==> config.mk <==
export PLATFORM = asap7
export DESIGN_NAME = bmr_tdee_qsys_pio_in_irq
export DESIGN_NICKNAME = d
export VERILOG_FILES = /design/src/rtl/bmr_tdee_pio_pkg.sv /design/src/rtl/bmr_tdee_pio_debounce.sv /design/src/rtl/bmr_tdee_qsys_pio_in_irq.sv
export SDC_FILE = /design/constraint.sdc
export NUM_CORES = 1
export LEC_CHECK = 0
export BUFFER_PORTS_ARGS = -buffer_cell BUFx2_ASAP7_75t_R
export CAP_MARGIN = 30
export CORE_MARGIN = 1.2
export CORE_UTILIZATION = 40
export CORNER = TC
export DETAILED_ROUTE_END_ITERATION = 8
export PLACE_DENSITY_LB_ADDON = 0.15
export SYNTH_ARGS = -nofsm -noshare
export SYNTH_HDL_FRONTEND = slang
export SYNTH_SLANG_ARGS = --single-unit
export TNS_END_PERCENT = 50
==> constraint.sdc <==
# times in ps, capacitances in fF
create_clock -name clk -period 450 [get_ports clk]
set_input_delay 90 -clock clk [delete_from_list [all_inputs] [get_ports clk]]
set_output_delay 90 -clock clk [all_outputs]
set_load 2 [all_outputs]
==> src/rtl/bmr_tdee_pio_pkg.sv <==
// Shared definitions for the debounced PIO input block: register map and
// edge-capture mode selection.
package bmr_tdee_pio_pkg;

    localparam logic [1:0] ADDR_DATA = 2'd0;
    localparam logic [1:0] ADDR_RAW  = 2'd1;
    localparam logic [1:0] ADDR_MASK = 2'd2;
    localparam logic [1:0] ADDR_EDGE = 2'd3;

    typedef enum logic [1:0] {
        RISING  = 2'd0,
        FALLING = 2'd1,
        ANY     = 2'd2
    } edge_type_e;

endpackage

==> src/rtl/bmr_tdee_pio_debounce.sv <==
// One input bit: SYNC_STAGES-deep synchroniser followed by a debouncer that
// accepts a new level only after DEBOUNCE_CYCLES consecutive disagreeing samples.
module bmr_tdee_pio_debounce #(
    parameter int SYNC_STAGES     = 2,
    parameter int DEBOUNCE_CYCLES = 50000
) (
    input  logic clk,
    input  logic reset_n,
    input  logic i_in,
    output logic o_sync,
    output logic o_deb
);

    logic [SYNC_STAGES-1:0] r_sync;

    always_ff @(posedge clk or negedge reset_n) begin
        if (!reset_n) begin
            r_sync <= '0;
        end else begin
            r_sync <= {r_sync[SYNC_STAGES-2:0], i_in};
        end
    end

    assign o_sync = r_sync[SYNC_STAGES-1];

    generate
        if (DEBOUNCE_CYCLES == 0) begin : g_bypass
            assign o_deb = o_sync;
        end else begin : g_count
            localparam int CW = (DEBOUNCE_CYCLES > 1) ? $clog2(DEBOUNCE_CYCLES) : 1;
            localparam logic [CW-1:0] CNT_LAST = CW'(DEBOUNCE_CYCLES - 1);

            logic [CW-1:0] r_cnt;
            logic          r_deb;

            // Any cycle of agreement restarts the stability window.
            always_ff @(posedge clk or negedge reset_n) begin
                if (!reset_n) begin
                    r_cnt <= '0;
                    r_deb <= 1'b0;
                end else if (o_sync != r_deb) begin
                    if (r_cnt == CNT_LAST) begin
                        r_deb <= o_sync;
                        r_cnt <= '0;
                    end else begin
                        r_cnt <= r_cnt + CW'(1);
                    end
                end else begin
                    r_cnt <= '0;
                end
            end

            assign o_deb = r_deb;
        end
    endgenerate

endmodule

==> src/rtl/bmr_tdee_qsys_pio_in_irq.sv <==
// Avalon-MM PIO input with per-bit synchronise/debounce, edge capture and a
// masked level interrupt driven only from registers.
module bmr_tdee_qsys_pio_in_irq
    import bmr_tdee_pio_pkg::*;
#(
    parameter int         WIDTH           = 2,
    parameter int         SYNC_STAGES     = 2,
    parameter int         DEBOUNCE_CYCLES = 50000,
    parameter edge_type_e EDGE_TYPE       = RISING
) (
    input  logic             clk,
    input  logic             reset_n,
    input  logic [1:0]       address,
    input  logic             write,
    input  logic [31:0]      writedata,
    input  logic [WIDTH-1:0] in_port,
    output logic [31:0]      readdata,
    output logic             irq
);

    logic [WIDTH-1:0] w_sync;
    logic [WIDTH-1:0] w_deb;
    logic [WIDTH-1:0] w_det;
    logic [WIDTH-1:0] w_clr;
    logic [31:0]      w_rd_next;
    logic [WIDTH-1:0] r_deb_d;
    logic [WIDTH-1:0] r_edge;
    logic [WIDTH-1:0] r_mask;
    logic [31:0]      r_readdata;

    for (genvar g = 0; g < WIDTH; g++) begin : g_bit
        bmr_tdee_pio_debounce #(
            .SYNC_STAGES    (SYNC_STAGES),
            .DEBOUNCE_CYCLES(DEBOUNCE_CYCLES)
        ) u_debounce (
            .clk    (clk),
            .reset_n(reset_n),
            .i_in   (in_port[g]),
            .o_sync (w_sync[g]),
            .o_deb  (w_deb[g])
        );
    end

    if (WIDTH < 32) begin : g_unused
        logic w_unused_wd;
        assign w_unused_wd = ^writedata[31:WIDTH];
    end

    // Both registers reset to 0, so a post-reset low level never looks like an edge.
    always_comb begin
        w_det = '0;
        case (EDGE_TYPE)
            RISING:  w_det = w_deb & ~r_deb_d;
            FALLING: w_det = ~w_deb & r_deb_d;
            default: w_det = w_deb ^ r_deb_d;
        endcase
    end

    assign w_clr = (write && address == ADDR_EDGE) ? writedata[WIDTH-1:0] : '0;

    always_comb begin
        w_rd_next = '0;
        case (address)
            ADDR_DATA: w_rd_next[WIDTH-1:0] = w_deb;
            ADDR_RAW:  w_rd_next[WIDTH-1:0] = w_sync;
            ADDR_MASK: w_rd_next[WIDTH-1:0] = r_mask;
            ADDR_EDGE: w_rd_next[WIDTH-1:0] = r_edge;
        endcase
    end

    // A capture in the same cycle as a clear is kept.
    always_ff @(posedge clk or negedge reset_n) begin
        if (!reset_n) begin
            r_deb_d    <= '0;
            r_edge     <= '0;
            r_mask     <= '0;
            r_readdata <= '0;
        end else begin
            r_deb_d    <= w_deb;
            r_edge     <= (r_edge & ~w_clr) | w_det;
            r_readdata <= w_rd_next;
            if (write && address == ADDR_MASK) begin
                r_mask <= writedata[WIDTH-1:0];
            end
        end
    end

    assign readdata = r_readdata;
    assign irq      = |(r_edge & r_mask);

endmodule

# [Word-level counts from Yosys, hierarchy flattened]
# Cells that the tools add are included.
[op_classes] add_sub_neg=2 n_eq_ne=7 muxes=6 bitwise_logic=6 n_reduce_logical=6
[ops] operator="$mux 16" n=4
[ops] operator="$add 16x1->16 const B" n=2
[ops] operator="$eq 16x16->1 const B" n=2
[ops] operator="$pmux 2 s4" n=1
[ops] operator="$and 2x2->2" n=3
[ops] operator="$eq 2x2->1 const B" n=2
[ops] operator="$not 2->2" n=2
[ops] operator="$reduce_and 2->1" n=2
[ops] operator="$eq 2x1->1 const B" n=1
[ops] operator="$logic_and 1x1->1" n=2
[ops] operator="$logic_not 2->1" n=1
[ops] operator="$mux 2" n=1
[ops] operator="$ne 1x1->1" n=2
[ops] operator="$or 2x2->2" n=1
[ops] operator="$reduce_or 2->1" n=1
[word_totals] regBits=46 input_bits=39 output_inout_bits=33 wordCells=37

# [Logic depth before layout (Yosys ltp)]
# Gate-level depths: netlist of the first run.
[logic_depth] word_depth=6 ltp_mapped=5 ltp_nobuf=4

# [Modules after synthesis]
# Synthesis of the first run repeated with hierarchy kept, for this count alone.
[hier_totals] cells_unflattened=235 hier_area_um2=34.846
[modules_own_cells] module="bmr_tdee_pio_debounce at g_bit[0].u_debounce" instances=1 cells_per_inst=82 area_per_inst_um2=13.530 seq_area_each_um2=7.203
[modules_own_cells] module="bmr_tdee_pio_debounce at g_bit[1].u_debounce" instances=1 cells_per_inst=85 area_per_inst_um2=13.516 seq_area_each_um2=7.203
[modules_own_cells] module="bmr_tdee_qsys_pio_in_irq" instances=1 cells_per_inst=68 area_per_inst_um2=7.800 seq_area_each_um2=3.033

# [Worst setup path after synthesis of the first run]
# Ideal clock, no wire load.
[synth_path] path_type="flip-flop to flip-flop" from="register g_bit[0].u_debounce.g_count.r_cnt[0]" to="register g_bit[0].u_debounce.g_count.r_cnt[9]" setup_ps=18.8 t_arrival_ps=257.8 required_time_ps=431.2 setup_slack_ps=173.4 path_stages_with_launch=5 path_buffers=0 synth_period_minus_slack_ps=276.6 cell_sequence="DFFASRHQNx1 OR5x1 OR5x1 XOR2x2 AND2x2"
[synth_between] elab_chain_len=3 word_cells_on_any_way=4 classes_between="1 x add/sub; 1 x eq/ne; 2 x mux"
[synth_lines] item="start, declared" line="bmr_tdee_pio_debounce.sv:33" text="logic [CW-1:0] r_cnt;"
[synth_lines] item="start signal, assigned" line="bmr_tdee_pio_debounce.sv:46" text="r_cnt <= r_cnt + CW'(1);"
[synth_lines] item="$add 16x1->16 or $eq 16x16->1 (tied branches)" line="bmr_tdee_pio_debounce.sv:46, bmr_tdee_pio_debounce.sv:42"
[synth_lines] item="$mux 16 (*)" line="bmr_tdee_pio_debounce.sv:42" text="if (r_cnt == CNT_LAST) begin"
[synth_lines] item="$mux 16 (*)" line="bmr_tdee_pio_debounce.sv:41" text="end else if (o_sync != r_deb) begin"
# Every way passes the cells marked *; elsewhere a longest branch is shown, timed or not.
# A chain may end at the register's enable or synchronous reset.

# [Final worst setup path of the first run]
# Same ends and word-level chain as after synthesis.

==> results of run 1 <==
-- cells in the final DEF (no fill, tap or decap) --
cell type and count:
AND2x2 6, AND2x4 2, AND3x1 19, AND3x2 4
AND4x1 2, AND5x1 2, AO21x1 5, AOI21x1 4
BUFx2 16, BUFx8 1, DFFASRHQNx1 46, INVx1 16
INVx3 1, NAND2x1 19, NOR2x1 7, NOR3x1 1
OA211x2 5, OA21x2 4, OAI21x1 12, OAI22x1 1
OR2x2 10, OR3x1 10, OR4x1 7, OR5x1 7
TIEHIx1 46, TIELOx1 30, XNOR2x2 1, XOR2x2 7
-- metrics by stage --
stage / cell area [µm²] / util (%) / setup WS [ps]
after floorplan: 37.7 / - / 173
after global routing: 38.6 / 46.9 / 143
after CTS: 38.6 / 46.9 / 151
final: 38.6 / 46.9 / 152
after global placement: 38.0 / 46.1 / 158
after detailed placement: 38.0 / 46.1 / 158
-- cells by family after synthesis --
logic type                count (synthesis)
other                                     2
AOI/OAI and AO/OA                        31
buffers and inverters                    50
xor gates and xnor gates                  8
DFF                                      46
and+or+nand+nor                          96
-- synth_stat cells --
cell type and number:
AND2x2 6, AND2x4 2, AND3x1 19, AND3x2 4, AND4x1 2, AND5x1 2, AO21x1 5, AOI21x1 4
BUFx2 34, DFFASRHQNx1 46, INVx1 16, NAND2x1 19, NOR2x1 7, NOR3x1 1, OA211x2 5, OA21x2 4
OAI21x1 12, OAI22x1 1, OR2x2 10, OR3x1 10, OR4x1 7, OR5x1 7, TIEHIx1 1, TIELOx1 1
XNOR2x2 1, XOR2x2 7
-- routing by layer --
layer | up-vias | global-route usage, %
M7 | - | 0
M6 | 0 | 0
M5 | 0 | 1.97
M4 | 18 | 2.09
M3 | 93 | 9.43
M2 | 1208 | 11.7
M1 | 801 | -
-- worst paths after layout --
kind | endpoint | slack (ps) | start
setup / recovery | g_bit[0].u_debounce.g_count.r_cnt[9] | 152 | g_bit[0].u_debounce.g_count.r_cnt[0]
hold / removal | g_bit[1].u_debounce.r_sync[0] | 27 | in_port[1]
setup reg to reg | g_bit[0].u_debounce.g_count.r_cnt[9] | 152 | g_bit[0].u_debounce.g_count.r_cnt[0]
hold reg to reg | g_bit[0].u_debounce.r_sync[1] | 40 | g_bit[0].u_debounce.r_sync[0]
max in group asynchronous | g_bit[1].u_debounce.g_count.r_cnt[15] | 337 | reset_n
min in group asynchronous | g_bit[0].u_debounce.g_count.r_cnt[9] | 68 | reset_n
-- cell type report --
| class | count | share of cell area [%] |
|---|---|---|
| clock buffers | 6 | 1.40 |
| clock inverters | 1 | 0.189 |
| inverters | 16 | 1.81 |
| multi-input cells | 135 | 35.7 |
| flip-flops and latches | 46 | 45.2 |
| well taps | 66 | 4.99 |
| tie cells | 76 | 8.62 |
| repair buffers | 11 | 2.08 |
-- flip-flops by register name, summed over array words and instances (netlist names) --
| signal | flops |
|---|---|
| g_bit.u_debounce.o_deb | 2 |
| readdata | 2 |
| r_deb_d | 2 |
| r_mask | 2 |
| g_bit.u_debounce.r_sync | 4 |
| g_bit.u_debounce.g_count.r_cnt | 32 |
| r_edge | 2 |
-- report_power, final --
group	leakage, µW	internal [µW]	switching [µW]	total [µW]
clock	0.000657	19.8	37.6	57.4
sequential	0.00685	76.6	4.04	80.7
combinational	0.0153	7.68	14.8	22.5
total	0.0228	104	56.5	161
==> results.json, run 1 <==
{
  "avgViaCountPerCell": 5.94,
  "status": "finished, final reports clean",
  "ys_seq_area_share_pct": 50.6,
  "synth_top_cell_by_area": "DFFASRHQNx1",
  "worstSetupPathType": "reg2reg",
  "startpoint_type": "flip-flop",
  "wl_um": 554,
  "postCtsResizedCells": 0,
  "drive_above_1_share_pct": 19.6,
  "maxUsedRoutingLayer": "M5",
  "syn_avg_cell_area_um2": 0.148,
  "timing.critical_path.mode_cell": "OR5x1",
  "dr_wl_m3_um": 253,
  "clk_path_buf_depth": 2,
  "wl_per_cell_um": 1.55,
  "grt_pass1_vias": 1979,
  "gp_congestion": 0.559,
  "synthXorXnorAreaFrac_pct": 3.72,
  "synth_fa_ha_area_share_pct": 0,
  "tightest_slew_ps": 206,
  "worstPathArrival_ps": 340,
  "multi_input_area_um2": 13.8,
  "grt_max_degree": 47,
  "crit_cells": 4,
  "tritoncts": "done",
  "num_io_pins": 72,
  "place.port_buffers": 11,
  "clock-root-buffer": "BUFx2",
  "rsz0062_at_grt": "false",
  "synthToLayoutAreaGrowth_pct": 11.9,
  "syn_inst": 233,
  "synth_comb_area_leader": "simple AND/OR/NAND/NOR gates",
  "fillers": 473,
  "cts_setup_buffers": 0,
  "holdBufCountCts": 0,
  "period_share_pct": 66.3,
  "hold_viol": 0,
  "cts_max_level": 2,
  "overflow": 0,
  "end_kind": "flip-flop",
  "max_cap_violations": 0,
  "die_h_um": 11.7,
  "synth-simple-area-share_pct": 26.2,
  "wl_m2_um": 234,
  "route.detailed.drc": 0,
  "max_stage_delay_ps": 89,
  "hold_path_depth": 1,
  "fp-row-count": 33,
  "synth_compound_area_share_pct": 9.98,
  "dp.cells": 350,
  "critPathBufInv": 0,
  "grt_pass1_wl_um": 912,
  "finalSetupViolCount": 0,
  "synth_warnings": 1,
  "first_pass_iters": 2,
  "yosysTopAreaCellShare_pct": 50.6,
  "initialDrtViolationCount": 75,
  "critPathRequiredTime_ps": 492,
  "synth-seq-cells": 46,
  "hold_class": "in2reg",
  "drv_slew": 0,
  "fmax_mhz": 3350,
  "clock_latency_ps": 56,
  "wl_m4_um": 46,
  "fin_skew_ps": 5.41,
  "cts_num_sinks": 46,
  "leakagePower_uw": 0.0228,
  "reg2reg_depth": 4,
  "synth_area_leaders": "DFFASRHQNx1 (51%), BUFx2 (7.2%), AND3x1 (4.8%), NAND2x1 (4.8%), OAI21x1 (4.1%)",
  "finalCriticalPeriod_ps": 298,
  "synth_area_um2": 34.5,
  "synth.distinct_cells": 26,
  "clk_pin_slew_ps": 39,
  "coreArea_um2": 82.3,
  "ir_drop_v": 0.00131,
  "diodes": 0,
  "slowest_stage": "DFFASRHQNx1",
  "fin_nets": 330,
  "antenna_left": 0,
  "grt_usage_pct": 5.12,
  "die_x_um": 11.7,
  "hpwl_um": 398,
  "fin_tns_setup_ps": 0,
  "hold_slack_ps": 27.3,
  "power_density_nw_per_um2": 4160,
  "crit_chain": "OR5x1 > OR5x1 > XOR2x2 > AND2x2",
  "dieArea_um2": 136,
  "seq_area_um2": 17.4,
  "num_vias": 2120,
  "crit_family": "simple AND/OR/NAND/NOR gates",
  "cp_max_fo": 6,
  "start_util_pct": 41.9,
  "fin_cells": 357,
  "numCtsBuffers": 5,
  "relSlewSlack_pct": 35.6,
  "finalPower_uw": 161
}
Note: power is estimated with default switching activity, not from simulation.
==> run 2, diff against run 1 <==
clock period = 270 ps   (was 450 ps; I/O delays follow)
==> run 2 against run 1 <==
Compared with the run above: setup slack worse by 150 ps; final cell count up 7.8%; largest power group unchanged; register-to-register slack worse by 150 ps; clock skew up 1.4 ps; sequential share of layout area down 2.9 points; wire length up 1.3%; core utilization up 3.2 points; die area unchanged.
==> results.json, run 2 (synthesis gave the netlist of run 1 again) <==
{
  "synthToLayoutAreaGrowth_pct": 19.5,
  "slowest_stage": "DFFASRHQNx1",
  "rsz0062_at_grt": "false",
  "place.port_buffers": 11,
  "num_io_pins": 72,
  "first_pass_iters": 2,
  "numCtsBuffers": 5,
  "hold_viol": 0,
  "die_x_um": 11.7,
  "end_kind": "flip-flop",
  "crit_chain": "OR5x1 > OR5x1 > OA21x2 > AND2x4",
  "antenna_left": 0,
  "swShare_pct": 33.6,
  "worstSetupPathType": "reg2reg",
  "grt_pass1_wl_um": 953,
  "period_share_pct": 98.3,
  "fp-row-count": 33,
  "largestRegisters": "g_bit.u_debounce.g_count.r_cnt x32, g_bit.u_debounce.r_sync x4",
  "overflow": 0,
  "max_stage_delay_ps": 73,
  "hpwl_um": 428,
  "cts_max_level": 2,
  "diodes": 0,
  "coreArea_um2": 82.3,
  "drive_above_1_share_pct": 26.6,
  "largest_reg_flops": 32,
  "fin_skew_ps": 6.78,
  "clock_latency_ps": 57,
  "clock-root-buffer": "BUFx2",
  "grt_usage_pct": 5.29,
  "hold_class": "in2async",
  "finalPower_uw": 291,
  "fin_tns_setup_ps": 0,
  "wl_per_cell_um": 1.46,
  "num_vias": 2223,
  "leakagePower_uw": 0.0279,
  "relSlewSlack_pct": 69.3,
  "route.detailed.drc": 0,
  "p_sw_uw": 97.7,
  "finalSetupViolCount": 0,
  "timing.critical_path.mode_cell": "OR5x1",
  "r2r_setup_slack_ps": 5,
  "internal_power_uw": 193,
  "wl_um": 561,
  "postCtsResizedCells": 0,
  "status": "finished, final reports clean",
  "reg2reg_depth": 4,
  "initialDrtViolationCount": 80,
  "clk_path_buf_depth": 2,
  "finalCriticalPeriod_ps": 265,
  "drv_slew": 0,
  "p_clk_share_pct": 39.3,
  "avgViaCountPerCell": 5.77,
  "r2r_end": "g_bit[1].u_debounce.g_count.r_cnt[14]",
  "start_util_pct": 41.9,
  "clk_pin_slew_ps": 45,
  "seqPwrFrac_pct": 45.4,
  "startpoint_type": "flip-flop",
  "worstPathArrival_ps": 321,
  "regToRegStartpoint": "g_bit[1].u_debounce.g_count.r_cnt[6]",
  "layout_common_cells": "DFFASRHQNx1 (46), TIEHIx1 (46), TIELOx1 (30)",
  "gp_congestion": 0.533,
  "seq_area_um2": 17.4,
  "fillers": 453,
  "grt_max_degree": 27,
  "tritoncts": "done",
  "tightest_slew_ps": 98.1,
  "max_cap_violations": 0,
  "ir_drop_v": 0.00237,
  "combPwrFrac_pct": 15.4,
  "fin_nets": 357,
  "cp_max_fo": 6,
  "grt_pass1_vias": 2102,
  "power_density_nw_per_um2": 7060,
  "critPathRequiredTime_ps": 326,
  "die_h_um": 11.7,
  "dieArea_um2": 136,
  "multi_input_area_um2": 13.8,
  "fmax_mhz": 3770,
  "cts_num_sinks": 46,
  "top_register": "g_bit.u_debounce.g_count.r_cnt"
}
[run 2: cell count changes in the layout (fill, tap and decap cells not counted), sizes merged]
| cell | change |
|---|---|
| BUF | +28 |
[run 2: routing by layer]
layer  up-vias  track usage [%]  routed length (µm)
M2        1257             12.9                 243
M1         856                -                   -
M5           0             1.67                  18
M6           0                0                   0
M3          94             9.43                 247
M4          16             2.12                  51
M7           -                0                   0
[run 2: how the worst max path moves through the flow]
| stage | startpoint | to | depth (start not counted) |
|---|---|---|---|
| 5_1_grt | g_bit[1].u_debounce.g_count.r_cnt[6] | g_bit[1].u_debounce.g_count.r_cnt[14] | 4 |
| 3_3_place_gp | g_bit[1].u_debounce.g_count.r_cnt[0] | g_bit[1].u_debounce.g_count.r_cnt[14] | 4 |
| 4_1_cts | g_bit[1].u_debounce.g_count.r_cnt[6] | g_bit[1].u_debounce.g_count.r_cnt[14] | 4 |
| 6_report | g_bit[1].u_debounce.g_count.r_cnt[6] | g_bit[1].u_debounce.g_count.r_cnt[14] | 4 |
| 2_1_floorplan | g_bit[0].u_debounce.g_count.r_cnt[1] | g_bit[0].u_debounce.g_count.r_cnt[9] | 4 |
| 3_5_place_dp | g_bit[1].u_debounce.g_count.r_cnt[0] | g_bit[1].u_debounce.g_count.r_cnt[8] | 4 |
[run 2: per-stage QoR]
step | area (µm²) | utilization, % | hold WS, ps | std cells | setup slack (ps)
finish | 41.2 | 50.0 | 2.46 | 385 | 4.69
global route | 41.2 | 50.0 | 0.315 | 385 | 1.44
detailed placement | 40.2 | 48.9 | 47.0 | 375 | 11.4
floorplan | 37.7 | - | 32.8 | 307 | 4.22
CTS | 41.2 | 50.0 | 1.69 | 385 | 8.07
global placement | 40.2 | 48.9 | 47.0 | 375 | 12.2
[run 2: area by class of cell]
type                    count  share of cell area, %
tie cells                  76                   8.07
inverters                  16                   1.70
multi-input cells         135                   33.4
repair buffers             38                   7.75
clock buffers               7                   1.81
well taps                  66                   4.67
flip-flops and latches     46                   42.4
clock inverters             1                  0.212
[run 2: critical path: cells and delay by family, from the launching register on]
kind	cells	cell delay (ps)
simple gates	3	150
flops	1	73
compound gates	1	39
[run 2: power groups by stage]
stage / Sequential (µW) / Combinational [µW] / Clock, µW
2_1_floorplan: 138 / 35.6 / 0
3_3_place_gp: 137 / 43.8 / 0
3_5_place_dp: 137 / 43.9 / 0
4_1_cts: 132 / 44.5 / 117
5_1_grt: 132 / 48.2 / 122
6_report: 132 / 44.7 / 114
[run 2: what timing repair did]
| action | in CTS | in global routing |
|---|---|---|
| hold endpoints to repair | 2 | 0 |
| setup buffers | 0 | 0 |
| hold buffers | 2 | 0 |
==> run 3, diff against run 2 <==
SLEW_MARGIN = 20   (was not set)
clock period = 320 ps   (was 270 ps; I/O delays follow)
==> run 3 against run 2 <==
Compared with the run above: clock-buffer cell count up 1; die area did not move; worst hold slack better by 16 ps; design area decreased by 4.2%; critical path depth did not move; flip-flop and latch count is the same; combinational power decreased by 22%; fmax down 5.7%; wire length fell by 0.36%; critical path type unchanged; largest power group unchanged; highest routed layer unchanged.
==> results.json, run 3 (synthesis gave the netlist of run 1 again) <==
{
  "hold_viol": 0,
  "antenna_left": 0,
  "finalPower_uw": 247,
  "regToRegStartpoint": "g_bit[1].u_debounce.g_count.r_cnt[0]",
  "power_density_nw_per_um2": 6260,
  "fin_util_pct": 47.9,
  "fmax_mhz": 3560,
  "grt_pass1_vias": 1983,
  "hold_path_depth": 2,
  "rsz0062_at_grt": "false",
  "cts_max_level": 2,
  "fin_nets": 337,
  "wl_um": 559,
  "relSlewSlack_pct": 36.9,
  "clk_pin_slew_ps": 40,
  "final_area_um2": 39.4,
  "initialDrtViolationCount": 69,
  "die_h_um": 11.7,
  "synthToLayoutAreaGrowth_pct": 14.4,
  "num_vias": 2114,
  "coreArea_um2": 82.3,
  "fp-row-count": 33,
  "fin_skew_ps": 6.10,
  "grt_usage_pct": 5.04,
  "numCtsBuffers": 5,
  "status": "finished, final reports clean",
  "first_pass_iters": 3,
  "num_io_pins": 72,
  "place.port_buffers": 11,
  "r2r_end": "g_bit[1].u_debounce.g_count.r_cnt[14]",
  "period_share_pct": 87.9,
  "tightest_slew_ps": 202,
  "drive_above_1_share_pct": 21.7,
  "ir_drop_v": 0.00186,
  "slowest_stage": "DFFASRHQNx1",
  "hpwl_um": 401,
  "start_util_pct": 41.9,
  "worstPathArrival_ps": 322,
  "worstSetupPathType": "reg2reg",
  "cp_max_fo": 6,
  "gp_congestion": 0.559,
  "clock-root-buffer": "BUFx2",
  "hold_class": "in2reg",
  "place_area_um2": 38.4,
  "reg2reg_depth": 4,
  "critPathRequiredTime_ps": 361,
  "avgViaCountPerCell": 5.79,
  "leakagePower_uw": 0.0242,
  "dieArea_um2": 136,
  "die_x_um": 11.7,
  "critPathBufInv": 0,
  "largest_reg_flops": 32,
  "drv_slew": 0,
  "cts_num_sinks": 46,
  "finalCriticalPeriod_ps": 281,
  "startpoint_type": "flip-flop",
  "crit_family": "simple AND/OR/NAND/NOR gates",
  "wl_per_cell_um": 1.53,
  "finalSetupViolCount": 0,
  "grt_pass1_wl_um": 912,
  "grt_max_degree": 47,
  "fin_tns_setup_ps": 0,
  "end_kind": "flip-flop",
  "top_register": "g_bit.u_debounce.g_count.r_cnt",
  "dr_wl_m3_um": 255,
  "min-delay-start": "in_port[1]",
  "layout_common_cells": "DFFASRHQNx1 (46), TIEHIx1 (46), TIELOx1 (30)",
  "crit_chain": "OR5x1 > OR4x1 > XOR2x2 > AND2x4",
  "r2r_setup_slack_ps": 39,
  "tritoncts": "done",
  "max_stage_delay_ps": 86,
  "route.detailed.drc": 0,
  "clock_latency_ps": 56,
  "max_cap_violations": 0,
  "diodes": 0,
  "hold_slack_ps": 18.4,
  "overflow": 0,
  "hold_path_end": "g_bit[1].u_debounce.r_sync[0]",
  "wl_m4_um": 47,
  "largestRegisters": "g_bit.u_debounce.g_count.r_cnt x32, g_bit.u_debounce.r_sync x4",
  "clk_path_buf_depth": 2,
  "wl_m2_um": 238
}
-- run 3: worst max path at each step --
| stage | cells after the start | end | slack, ps | start |
|---|---|---|---|---|
| after floorplan | 4 | g_bit[0].u_debounce.g_count.r_cnt[9] | 43 | g_bit[0].u_debounce.g_count.r_cnt[0] |
| after global routing | 4 | g_bit[1].u_debounce.g_count.r_cnt[14] | 32 | g_bit[1].u_debounce.g_count.r_cnt[0] |
| after detailed placement | 4 | g_bit[1].u_debounce.g_count.r_cnt[8] | 45 | g_bit[1].u_debounce.g_count.r_cnt[0] |
| final | 4 | g_bit[1].u_debounce.g_count.r_cnt[14] | 39 | g_bit[1].u_debounce.g_count.r_cnt[0] |
| after global placement | 4 | g_bit[1].u_debounce.g_count.r_cnt[8] | 46 | g_bit[1].u_debounce.g_count.r_cnt[0] |
| after CTS | 4 | g_bit[1].u_debounce.g_count.r_cnt[14] | 39 | g_bit[1].u_debounce.g_count.r_cnt[0] |
-- run 3: through the flow --
step / std cells / setup WS, ps
2_1_floorplan: 307 / 43.4
3_3_place_gp: 355 / 46.4
3_5_place_dp: 355 / 45.1
4_1_cts: 363 / 38.6
5_1_grt: 365 / 31.9
6_report: 365 / 38.7
-- run 3: layout make-up --
cell class,instances,area [µm²]
repair buffers,18,1.39
multi-input cells,135,13.8
tie cells,76,3.32
flip-flops and latches,46,17.4
well taps,66,1.92
clock buffers,8,0.889
fillers,461,42.9
inverters,16,0.700
-- run 3: what timing repair did --
item	4_1_cts	5_1_grt
hold buffers	0	2
resized for setup	0	0
endpoints found under the hold margin	0	2
setup buffers	0	0
-- run 3: routing by layer --
metal / GRT usage, % / vias to the layer above / part of all wire, %
M7: 0 / - / 0
M6: 0 / 0 / 0
M5: 1.73 / 0 / 3.0
M4: 1.74 / 18 / 8.4
M3: 9.39 / 110 / 46
M2: 11.9 / 1170 / 43
M1: - / 816 / -
-- run 3: power by group --
part | internal (µW) | switching (µW)
Combinational | 12.2 | 22.5
Clock | 47.3 | 52.7
Sequential | 108 | 4.48
